<file path="src/rtl/pyjamask96_stream_master.sv">
// pyjamask96_stream_master
//
// Streams one 96-bit block plus a 128-bit key into a byte-serial Pyjamask-96
// core, fires the core, then gathers its 12 result bytes into a 96-bit word
// that is held until the host takes it.
//
// Ports
//   clk, reset_n               rising-edge clock, async active-low reset
//   blk_valid/blk_ready        block handshake (ready only in IDLE)
//   blk_text[95:0]             plaintext, byte i = bits [8i+7:8i]
//   blk_key[127:0]             key, byte i = bits [8i+7:8i]
//   load, start                core control strobes
//   byte_in, byte_key_in       core byte inputs (0 outside SEND)
//   core_valid, core_byte_out  core result byte stream
//   res_valid/res_ready        result handshake (valid only in HOLD)
//   res_text[95:0]             ciphertext, byte i = bits [8i+7:8i]
//   busy                       high in every state except IDLE
//   err                        one-cycle timeout pulse
//
// Configuration
//   PYJ96_STREAM_TIMEOUT_EN    when defined, a 10-bit watchdog aborts WAIT/COLLECT
//                              after 1023 cycles and pulses err; otherwise err = 0
//                              and the block waits for the core indefinitely.

module pyjamask96_stream_master (
    input  logic         clk,
    input  logic         reset_n,
    input  logic         blk_valid,
    output logic         blk_ready,
    input  logic [95:0]  blk_text,
    input  logic [127:0] blk_key,
    output logic         load,
    output logic         start,
    output logic [7:0]   byte_in,
    output logic [7:0]   byte_key_in,
    input  logic         core_valid,
    input  logic [7:0]   core_byte_out,
    output logic         res_valid,
    input  logic         res_ready,
    output logic [95:0]  res_text,
    output logic         busy,
    output logic         err
);

    typedef enum logic [2:0] {IDLE, SEND, KICK, WAIT, COLLECT, HOLD} state_t;

    state_t       state, state_nxt;
    logic [3:0]   k;          // SEND byte index
    logic [3:0]   j;          // next result byte index
    logic [95:0]  text_r;
    logic [127:0] key_r;
    logic [95:0]  res_r;
    logic         cap;        // capture a result byte this cycle
    logic         timeout;
    logic [127:0] text_ext;

`ifdef PYJ96_STREAM_TIMEOUT_EN
    logic [9:0]   tmo_cnt;
`endif

    // Text padded to 16 bytes so SEND bytes 12..15 read as zero.
    assign text_ext = {32'h0, text_r};

    always_comb begin
        state_nxt = state;
        timeout   = 1'b0;
`ifdef PYJ96_STREAM_TIMEOUT_EN
        if ((state == WAIT || state == COLLECT) && tmo_cnt == 10'd1023)
            timeout = 1'b1;
`endif
        cap = (state == WAIT || state == COLLECT) && core_valid && !timeout;

        case (state)
            IDLE:    if (blk_valid)             state_nxt = SEND;
            SEND:    if (k == 4'd15)            state_nxt = KICK;
            KICK:                               state_nxt = WAIT;
            WAIT:    if (cap)                   state_nxt = COLLECT;
            COLLECT: if (cap && j == 4'd11)     state_nxt = HOLD;
            HOLD:    if (res_ready)             state_nxt = IDLE;
            default:                            state_nxt = IDLE;
        endcase

        // The watchdog wins over any byte arriving on the same cycle.
        if (timeout)
            state_nxt = IDLE;
    end

    always_ff @(posedge clk or negedge reset_n) begin
        if (!reset_n) begin
            state  <= IDLE;
            k      <= 4'd0;
            j      <= 4'd0;
            text_r <= '0;
            key_r  <= '0;
            res_r  <= '0;
        end else begin
            state <= state_nxt;
            if (state == IDLE && blk_valid) begin
                text_r <= blk_text;
                key_r  <= blk_key;
            end
            k <= (state == SEND) ? k + 4'd1 : 4'd0;
            if (state == KICK)
                j <= 4'd0;
            else if (cap) begin
                res_r[{j, 3'b000} +: 8] <= core_byte_out;
                j <= j + 4'd1;
            end
        end
    end

`ifdef PYJ96_STREAM_TIMEOUT_EN
    // Cleared while in KICK so it reads 0 on the first WAIT cycle.
    always_ff @(posedge clk or negedge reset_n) begin
        if (!reset_n)
            tmo_cnt <= 10'd0;
        else if (state == KICK)
            tmo_cnt <= 10'd0;
        else if (state == WAIT || state == COLLECT)
            tmo_cnt <= tmo_cnt + 10'd1;
    end
    assign err = timeout;
`else
    assign err = 1'b0;
`endif

    assign blk_ready   = (state == IDLE);
    assign busy        = (state != IDLE);
    assign load        = (state == SEND);
    assign start       = (state == KICK);
    assign res_valid   = (state == HOLD);
    assign res_text    = res_r;
    assign byte_key_in = load ? key_r[{k, 3'b000} +: 8]    : 8'h00;
    assign byte_in     = load ? text_ext[{k, 3'b000} +: 8] : 8'h00;

endmodule

</file>
<file path="config.mk">
export PLATFORM = asap7
export DESIGN_NAME = pyjamask96_stream_master
export DESIGN_NICKNAME = d
export VERILOG_FILES = /design/src/rtl/pyjamask96_stream_master.sv
export SDC_FILE = /design/constraint.sdc
export NUM_CORES = 1
export LEC_CHECK = 0
export ABC_CLOCK_PERIOD_IN_PS = 1020
export BUFFER_PORTS_ARGS = -buffer_cell BUFx2_ASAP7_75t_R
export CORE_ASPECT_RATIO = 1.25
export CORE_UTILIZATION = 40
export CORNER = TC
export CTS_CLUSTER_DIAMETER = 20
export CTS_CLUSTER_SIZE = 10
export DETAILED_ROUTE_END_ITERATION = 16
export PLACE_DENSITY_LB_ADDON = 0.3
export SKIP_CTS_REPAIR_TIMING = 1
export SLEW_MARGIN = 30
export SYNTH_ARGS = -nofsm -noshare
export SYNTH_HDL_FRONTEND = slang
export SYNTH_SLANG_ARGS = --single-unit
</file>
<file path="constraint.sdc">
# times in ps, capacitances in fF
create_clock -name clk -period 1020 [get_ports clk]
set_input_delay 255 -clock clk [delete_from_list [all_inputs] [get_ports clk]]
set_output_delay 255 -clock clk [all_outputs]
set_load 0.5 [all_outputs]
</file>
==> qor.yml, run 1 <==
critical_path:
  regToRegSetupSlack_ps: 587
  path_class: "register to output port"
  critPathCaptureType: "output port"
  rr_startpoint: "state[0]"
  required_ps: 765
  cp-start-kind: "register"
  reg2reg_to: "key_r[104]"
  cp_cell_sequence: "INVx3 -> BUFx3 -> NAND2x1 -> OA211x2 -> OR4x1 -> AO22x1 -> BUFx2"
  crit_fanout: 58
  worstPathArrival_ps: 511
  r2r_cells: 7
  critPathMaxStageDelay_ps: 89
  cp_slowest_cell: "BUFx3"
floorplanning:
  coreArea_sq_um: 596
  io_pins: 355
  die_area_sq_um: 704
  die_x_microns: 23.9
  die_y_microns: 29.4
  rows: 101
  initial_utilization_pct: 40.3
cts:
  cts_root_buf: "BUFx8"
  h-tree-depth: 2
  cts_buffers: 39
  cts_buffer_depth: 3
  numClockSinks: 331
  cts_tree: "built"
  clkLatencyLatePin_ps: 91
  clk_pin_slew_ps: 11
layout:
  multiInputGateArea_sq_um: 97.0
  syn_to_final_growth_pct: 21.9
  seq_area_sq_um: 125
  diodes: 0
  fill_cells: 3026
  drive_gt1_share_pct: 30.2
  finalInstanceArea_sq_um: 293
  finalNetCount: 2478
sta:
  period_minus_slack_ps: 766
  max_slew_margin_pct: 37.3
  worstMarginPinSlew_ps: 201
  fmax_ghz: 1.30
  fin_setup_tns_ps: 0
  finalSetupViolCount: 0
  rsz0062_at_grt: "no"
  hold_ws_ps: 59.8
  finalMaxSlewViolations: 0
  period_share_pct: 75.1
  worst_clock_skew_ps: 8.70
  hold_violations: 0
drt:
  ant_nets: 0
  avgRoutedWirePerCell_microns: 2.51
  first_pass_iters: 4
  wl_m3_mm: 2.93
  vias: 16978
  drc: 0
  dr_wl_m4_microns: 647
  via_per_inst: 6.95
  wl_mm: 6.13
  drt-m2-wl_mm: 2.23
  drt-initial-drc-count: 415
placed_design:
  gp_congestion: 0.564
  hpwl_mm: 4.37
  post_dp_cell_area_sq_um: 277
  port_buffers: 353
pwr:
  clockPowerShare_pct: 19.6
  p_comb_share_pct: 41.6
  p_switching_mw: 0.689
  pwr-share-seq_pct: 38.7
  power_leakage_nw: 199
  p_int_mw: 1.35
  switching_share_pct: 33.7
  cellPowerDensity_nw_per_um2: 6970
  ir_drop_mv: 3.61
synth:
  syn_inst: 1616
  yosysSeqAreaShare_pct: 52.2
  synth_area_per_cell_sq_um: 0.149
  synth_ff_type: "DFFASRHQNx1"
  ys.warnings.count: 1
  mappedNetlistArea_sq_um: 240
  synth_cell_type_count: 33
  ys_seq_elements: 331
  async_reset_ff_share_pct: 100
worst_hold_path:
  worstHoldPathCells: 1
  hold_class: "register to register"
  worstHoldStart: "res_text[95]"
  min_to: "res_text[95]"
run_status:
  status: "completed"
global_routing:
  grt_max_degree: 165
  grt_overflow: 0
  grt_pass1_vias: 15607
  grt_pass1_wl_mm: 9.02
  grt_use_total_pct: 10.2
job:
  cap_viol_max_count: 0
-- registers in the layout, summed over array words and instances, names as in the netlist --
register / cells
key_r: 128
res_text: 96
text_r: 96
j: 4
k: 4
state: 3
-- metal layers --
metal	global-route usage [%]	vias up
M1	-	6186
M2	24.1	9441
M3	20.0	1090
M4	2.89	259
M5	3.35	2
M6	0	0
M7	0	-
-- how the worst max path moves through the flow --
stage / start / endpoint / slack [ps] / depth (start not counted)
2_1_floorplan: k[1] / byte_key_in[3] / 512 / 6
3_3_place_gp: k[1] / byte_key_in[1] / 367 / 5
3_5_place_dp: k[0] / byte_key_in[5] / 378 / 7
4_1_cts: k[0] / byte_key_in[5] / 278 / 7
5_1_grt: k[0] / byte_key_in[4] / 237 / 7
6_report: k[0] / byte_key_in[5] / 254 / 7
-- metrics by stage --
stage / std cells / power (mW) / setup slack, ps / utilization, %
2_1_floorplan: 1946 / 1.48 / 512 / -
3_3_place_gp: 2391 / 1.62 / 367 / 46.3
3_5_place_dp: 2393 / 1.62 / 378 / 46.4
4_1_cts: 2435 / 2.03 / 278 / 48.5
5_1_grt: 2444 / 2.11 / 237 / 49.1
6_report: 2444 / 2.04 / 254 / 49.1
-- cells in the mapped netlist (17+ instances only) --
cell type	instances	area share, %
INVx1	146	2.7
AO21x1	294	11
BUFx3	17	0.62
BUFx6f	33	2.0
NOR2x1	228	8.3
DFFASRHQNx1	331	52
AND2x2	70	2.5
OR2x2	26	0.95
BUFx2	64	1.9
AOI22x1	18	1.1
OA21x2	90	3.8
NAND2x1	133	4.8
OA211x2	52	2.5
-- power by group through the flow --
stage / combinational (mW) / sequential (mW) / clock (mW)
3_5_place_dp: 0.826 / 0.796 / 0
2_1_floorplan: 0.718 / 0.762 / 0
4_1_cts: 0.831 / 0.791 / 0.406
3_3_place_gp: 0.818 / 0.797 / 0
6_report: 0.850 / 0.791 / 0.401
5_1_grt: 0.891 / 0.801 / 0.420
-- kinds of logic (layout without fill, tap and decap cells) --
| family | after synthesis | after routing | synth area share [%] |
|---|---|---|---|
| AO/OA/AOI/OAI | 516 | 516 | 21.9 |
| AND/OR/NAND/NOR | 500 | 500 | 18.4 |
| flip-flops | 331 | 331 | 52.2 |
| buffers and inverters | 265 | 561 | 7.41 |
| other | 2 | 332 | 0.0364 |
| XOR/XNOR | 2 | 2 | 0.133 |
-- layout by cell type, fill, tap and decap left out, types with 3 or more instances in the layout --
| cell | count |
|---|---|
| DFFASRHQNx1 | 331 |
| AOI211x1 | 8 |
| AOI22x1 | 18 |
| BUFx8 | 6 |
| OA211x2 | 52 |
| AO22x1 | 8 |
| BUFx24 | 9 |
| BUFx16f | 34 |
| AO21x2 | 8 |
| BUFx10 | 3 |
| OAI21x1 | 10 |
| NOR2x1 | 228 |
| AOI21x1 | 7 |
| BUFx2 | 353 |
| AND3x1 | 16 |
| BUFx6f | 5 |
| OA21x2 | 90 |
| AO32x1 | 10 |
| OR4x1 | 12 |
| AO21x1 | 294 |
| AND2x2 | 70 |
| OR2x2 | 26 |
| NAND2x1 | 133 |
| TIEHIx1 | 331 |
| INVx1 | 146 |
| OR3x1 | 11 |
| AO211x2 | 11 |
-- critical path, delay by kind of cell, from the launching register on --
kind,cells,cell delay (ps)
AOI/OAI and AO/OA,2,69
and+or+nand+nor,2,55
DFF,1,70
buffers and inverters,3,177
-- area by class of cell --
type,instances,share of cell area [%]
clock buffers,40,4.05
repair buffers,371,10.7
multi-input cells,1018,33.1
clock inverters,2,0.159
inverters,148,2.22
tie cells,332,4.96
flip-flops and latches,331,42.8
well taps,202,2.01
Note: power is estimated with default switching activity, not from simulation.
==> inputs of run 2 (changes only) <==
- ABC_CLOCK_PERIOD_IN_PS: 1020 -> 710
- clock period: 1020 -> 710 ps (I/O delays scaled with it)
==> qor.yml, run 2 (same netlist as run 1, synthesis figures left out) <==
run_status:
  status: "completed"
cts:
  cts_buffers: 39  # unchanged
  cts_tree: "built"
  clkLatencyLatePin_ps: 94  # +3 ps
  cts_buffer_depth: 3  # unchanged
  clk_pin_slew_ps: 11  # about the same
  numClockSinks: 331  # unchanged
  h-tree-depth: 2  # unchanged
  cts_root_buf: "BUFx8"
drt:
  drc: 0  # unchanged
  ant_nets: 0  # unchanged
  wl_m3_mm: 2.96  # +1.0%
  drt-initial-drc-count: 471  # +13%
  via_per_inst: 7.06  # +1.6%
  drt-m2-wl_mm: 2.21  # -0.49%
  wl_mm: 6.15  # +0.46%
  first_pass_iters: 4  # unchanged
  dr_wl_m4_microns: 674  # +4.2%
  vias: 17235  # +1.5%
  avgRoutedWirePerCell_microns: 2.52  # +0.54%
sta:
  finalMaxSlewViolations: 0  # unchanged
  fin_setup_tns_ps: 0  # unchanged
  hold_ws_ps: 59.2  # -0.557 ps
  max_slew_margin_pct: 28.5  # -8.9 points
  rsz0062_at_grt: "no"
  period_share_pct: 92.8
  fmax_ghz: 1.52
  hold_violations: 0  # unchanged
  period_minus_slack_ps: 659
  finalSetupViolCount: 0  # unchanged
  layout_setup_ws_ps: 51.3  # -202 ps
  worstMarginPinSlew_ps: 229  # +28.4 ps
  worst_clock_skew_ps: 10.2  # +1.48 ps
layout:
  finalNetCount: 2474  # -0.16%
  largest_reg_flops: 128  # unchanged
  syn_to_final_growth_pct: 20.7
  top_register: "key_r"
  finalNonFillerCells: 2442  # -0.082%
  drive_gt1_share_pct: 30.1  # -0.062 points
  fin_util_pct: 48.7  # -0.46 points
  final_common_cell: "BUFx2"
  finalInstanceArea_sq_um: 290  # -0.94%
  final_cell_mix: "BUFx2 (353), DFFASRHQNx1 (331), TIEHIx1 (331)"
  diodes: 0  # unchanged
placed_design:
  dp.cells: 2398  # +0.21%
  gp_congestion: 0.568  # +0.67%
  port_buffers: 353  # unchanged
  pre_cts_ws_ps: 155  # -223 ps
  post_dp_cell_area_sq_um: 277  # +0.18%
  hpwl_mm: 4.42  # +1.2%
floorplanning:
  rows: 101  # unchanged
  die_area_sq_um: 704  # unchanged
  coreArea_sq_um: 596  # unchanged
  die_x_microns: 23.9  # unchanged
  initial_utilization_pct: 40.3  # unchanged
  io_pins: 355  # unchanged
  die_y_microns: 29.4  # unchanged
pwr:
  pwr-share-seq_pct: 38.7  # about the same
  switching_share_pct: 33.9  # +0.15 points
  clockPowerShare_pct: 20.3  # +0.7 points
  cellPowerDensity_nw_per_um2: 10100  # +45%
  p_int_mw: 1.93  # +43%
  power_leakage_nw: 192  # -3.8%
  total_power_mw: 2.93  # +43%
  p_comb_share_pct: 41.1  # -0.5 points
  ir_drop_mv: 4.47  # +24%
  p_switching_mw: 0.991  # +44%
critical_path:
  critPathMaxStageDelay_ps: 99  # +10 ps
  crit_fanout: 24  # -59%
  cp-start-kind: "register"
  worstPathArrival_ps: 481  # -30 ps
  cp_cell_sequence: "INVx1 -> AND2x2 -> OA211x2 -> OR4x1 -> AO22x1 -> BUFx2"
  reg2reg_to: "key_r[15]"
  rr_startpoint: "state[0]"
  required_ps: 533  # -233 ps
  regToRegSetupSlack_ps: 274  # -314 ps
  cp_slowest_cell: "DFFASRHQNx1"
  critPathCaptureType: "output port"
  path_class: "register to output port"
  r2r_cells: 5  # -2
worst_hold_path:
  hold_class: "register to register"
  worstHoldStart: "res_text[94]"
  worstHoldPathCells: 1  # unchanged
  min_to: "res_text[94]"
global_routing:
  grt_overflow: 0  # unchanged
  grt_max_degree: 124  # -25%
  grt_pass1_vias: 15771  # +1.1%
  grt_pass1_wl_mm: 9.12  # +1.1%
  grt_use_total_pct: 10.3  # +0.10 points
job:
  cap_viol_max_count: 0  # unchanged
==> run 2: changes by cell type in the layout (fill, tap and decap cells not counted), sizes merged <==
| cell | previous run | this run |
|---|---|---|
| CKINVDC | 1 | 2 |
| BUF | 411 | 408 |
==> run 2: worst max path at each step <==
stage / startpoint / to / slack (ps) / cells past startpoint
final: k[1] / byte_key_in[3] / 51 / 6
after global routing: k[1] / byte_key_in[1] / 33 / 6
after CTS: k[1] / byte_key_in[3] / 51 / 6
after detailed placement: k[1] / byte_key_in[3] / 155 / 6
after global placement: k[1] / byte_key_in[3] / 164 / 6
after floorplan: k[1] / byte_key_in[3] / 280 / 6
==> run 2: metal layers <==
metal	part of all wire (%)	track usage (%)
M4	11	2.91
M5	5.0	3.14
M7	0	0
M2	36	24.3
M3	48	20.4
M6	0	0
==> run 2: cell type report <==
class	count	area [sq um]
fill	3043	306
clock inverter	3	0.846
tap	202	5.89
inverter	148	6.52
sequential	331	125
clock buffer	41	12.2
multi-input combinational	1018	97.0
timing repair buffer	367	27.8
tie	332	14.5
==> run 2: power groups by stage <==
stage	clock (mW)	sequential (mW)	combinational, mW
final	0.592	1.13	1.20
after global routing	0.619	1.15	1.26
after CTS	0.600	1.13	1.20
after detailed placement	0	1.14	1.19
after global placement	0	1.14	1.18
after floorplan	0	1.09	1.03
==> run 2: critical path, delay by kind of cell (launching register included) <==
kind                   cells  cell delay (ps)
and+or+nand+nor            2              106
DFF                        1               99
AOI/OAI and AO/OA          2               96
buffers and inverters      2               72
==> inputs of run 3 (changes only) <==
- BUFFER_PORTS_ARGS: -buffer_cell BUFx2_ASAP7_75t_R -> default
- DONT_BUFFER_PORTS: default -> 1
==> qor.yml, run 3 (same netlist as run 1, synthesis figures left out) <==
run_status:
  status: "completed"
sta:
  hold_ws_ps: 58.8  # -0.471 ps
  fmax_ghz: 1.54  # +1.1%
  worst_clock_skew_ps: 8.99  # -1.18 ps
  worstMarginPinSlew_ps: 289  # +60.1 ps
  finalSetupViolCount: 0  # unchanged
  finalMaxSlewViolations: 0  # unchanged
  hold_violations: 0  # unchanged
  period_share_pct: 91.7  # -1.0 points
  fin_setup_tns_ps: 0  # unchanged
  period_minus_slack_ps: 651  # -7.38 ps
  rsz0062_at_grt: "no"
  max_slew_margin_pct: 9.68  # -19 points
drt:
  via_per_inst: 7.40  # +4.8%
  drc: 0  # unchanged
  vias: 15465  # -10%
  wl_mm: 5.86  # -4.8%
  first_pass_iters: 4  # unchanged
  avgRoutedWirePerCell_microns: 2.80  # +11%
  ant_nets: 0  # unchanged
  drt-initial-drc-count: 467  # -0.85%
cts:
  clk_pin_slew_ps: 11  # about the same
  cts_buffers: 39  # unchanged
  h-tree-depth: 2  # unchanged
  cts_tree: "built"
  numClockSinks: 331  # unchanged
  cts_root_buf: "BUFx8"
  cts_buffer_depth: 3  # unchanged
  clkLatencyLatePin_ps: 92  # -2 ps
pwr:
  total_power_mw: 2.83  # -3.3%
  p_comb_share_pct: 39.1  # -2.0 points
  p_int_mw: 1.88  # -2.8%
  power_leakage_nw: 171  # -11%
  pwr-share-seq_pct: 40.0  # +1.3 points
  clockPowerShare_pct: 20.9  # +0.6 points
  cellPowerDensity_nw_per_um2: 10600  # +5.2%
  ir_drop_mv: 5.09  # +14%
  switching_share_pct: 33.6  # -0.31 points
  p_switching_mw: 0.950  # -4.2%
critical_path:
  cp_cell_sequence: "BUFx6f -> BUFx24 -> BUFx24 -> OR2x2 -> OA211x2 -> AO21x1 -> AOI211x1 -> AO22x1"
  crit_family: "compound AO/OA/AOI/OAI gates"
  path_class: "register to output port"
  cpMostUsedCell: "BUFx24"
  worst-path-buf-inv: 3  # +1
  cp_slowest_cell: "DFFASRHQNx1"
  crit_fanout: 63  # +160%
  critPathMaxStageDelay_ps: 70  # -29 ps
  required_ps: 533  # about the same
  cp-start-kind: "register"
  critPathCaptureType: "output port"
  worstPathArrival_ps: 474  # -7 ps
layout:
  diodes: 0  # unchanged
  fin_util_pct: 44.7  # -3.9 points
  top_register: "key_r"
  final_cell_mix: "DFFASRHQNx1 (331), TIEHIx1 (331), AO21x1 (294)"
  drive_gt1_share_pct: 17.2  # -13 points
  finalNetCount: 2124  # -14%
  syn_to_final_growth_pct: 11.0
  largest_reg_flops: 128  # unchanged
  finalNonFillerCells: 2091  # -14%
floorplanning:
  rows: 101  # unchanged
  die_y_microns: 29.4  # unchanged
  die_x_microns: 23.9  # unchanged
  die_area_sq_um: 704  # unchanged
  coreArea_sq_um: 596  # unchanged
  io_pins: 355  # unchanged
  initial_utilization_pct: 40.3  # unchanged
placed_design:
  gp_congestion: 0.553  # -2.6%
  port_buffers: 0  # -100%
  dp.cells: 2042  # -15%
  hpwl_mm: 4.17  # -5.7%
global_routing:
  grt_pass1_wl_mm: 8.45  # -7.3%
  grt_use_total_pct: 9.71  # -0.59 points
  grt_overflow: 0  # unchanged
  grt_pass1_vias: 13899  # -12%
  grt_max_degree: 124  # unchanged
job:
  cap_viol_max_count: 0  # unchanged
worst_hold_path:
  hold_class: "register to register"
[run 3: changes by cell type in the layout (fill, tap and decap cells not counted)]
| cell | delta |
|---|---|
| BUFx24 | +8 |
| BUFx8 | -1 |
| BUFx2 | -352 |
| BUFx10 | -3 |
| INVx8 | -1 |
| BUFx3 | -2 |
| CKINVDCx11 | -1 |
| BUFx16f | +1 |
[run 3: path summary, 6_finish.rpt]
kind                              startpoint        endpoint  slack [ps]  cells past startpoint
worst max-delay path                    k[0]  byte_key_in[5]          59                      8
worst min-delay path            res_text[95]    res_text[95]          59                      1
worst max register to register      state[0]       key_r[32]         287                      7
worst min register to register  res_text[95]    res_text[95]          59                      1
max in group asynchronous            reset_n    res_text[89]         415                      2
min in group asynchronous            reset_n       key_r[95]          63                      0
[run 3: final cells by class]
type                       instances  area [sq um]
clock buffer                      42          12.5
clock inverter                     1         0.321
fill                            2844           330
inverter                         148          6.52
multi-input combinational       1018          97.0
sequential                       331           125
tap                              202          5.89
tie                              332          14.5
timing repair buffer              17          4.64
[run 3: routing by layer]
metal / vias up / part of all wire, % / global-route usage [%] / wire (microns)
M1: 5479 / - / - / -
M2: 8695 / 35 / 21.3 / 2020
M3: 1000 / 44 / 17.6 / 2600
M4: 291 / 13 / 4.84 / 757
M5: 0 / 8.1 / 4.76 / 475
M6: 0 / 0 / 0 / 0
M7: - / 0 / 0 / 0
[run 3: through the flow]
| step | setup WS, ps | area (sq um) |
|---|---|---|
| detailed placement | 175 | 251 |
| global route | 43.9 | 267 |
| global placement | 184 | 251 |
| floorplan | 280 | 255 |
| finish | 58.7 | 267 |
| CTS | 73.4 | 264 |
[run 3: worst register-to-register path, stage delays in order (launching register included)]
cell and delay [ps]:
DFFASRHQNx1 93, AND3x4 54, AND2x2 47, BUFx6f 48, BUFx24 31, BUFx24 76, NOR2x1 32, AO21x1 19
[run 3: power groups by stage]
stage / clock network [mW] / logic, mW / registers, mW
detailed placement: 0 / 1.08 / 1.14
global placement: 0 / 1.06 / 1.14
CTS: 0.600 / 1.09 / 1.13
finish: 0.592 / 1.11 / 1.13
global route: 0.617 / 1.16 / 1.15
floorplan: 0 / 1.03 / 1.09
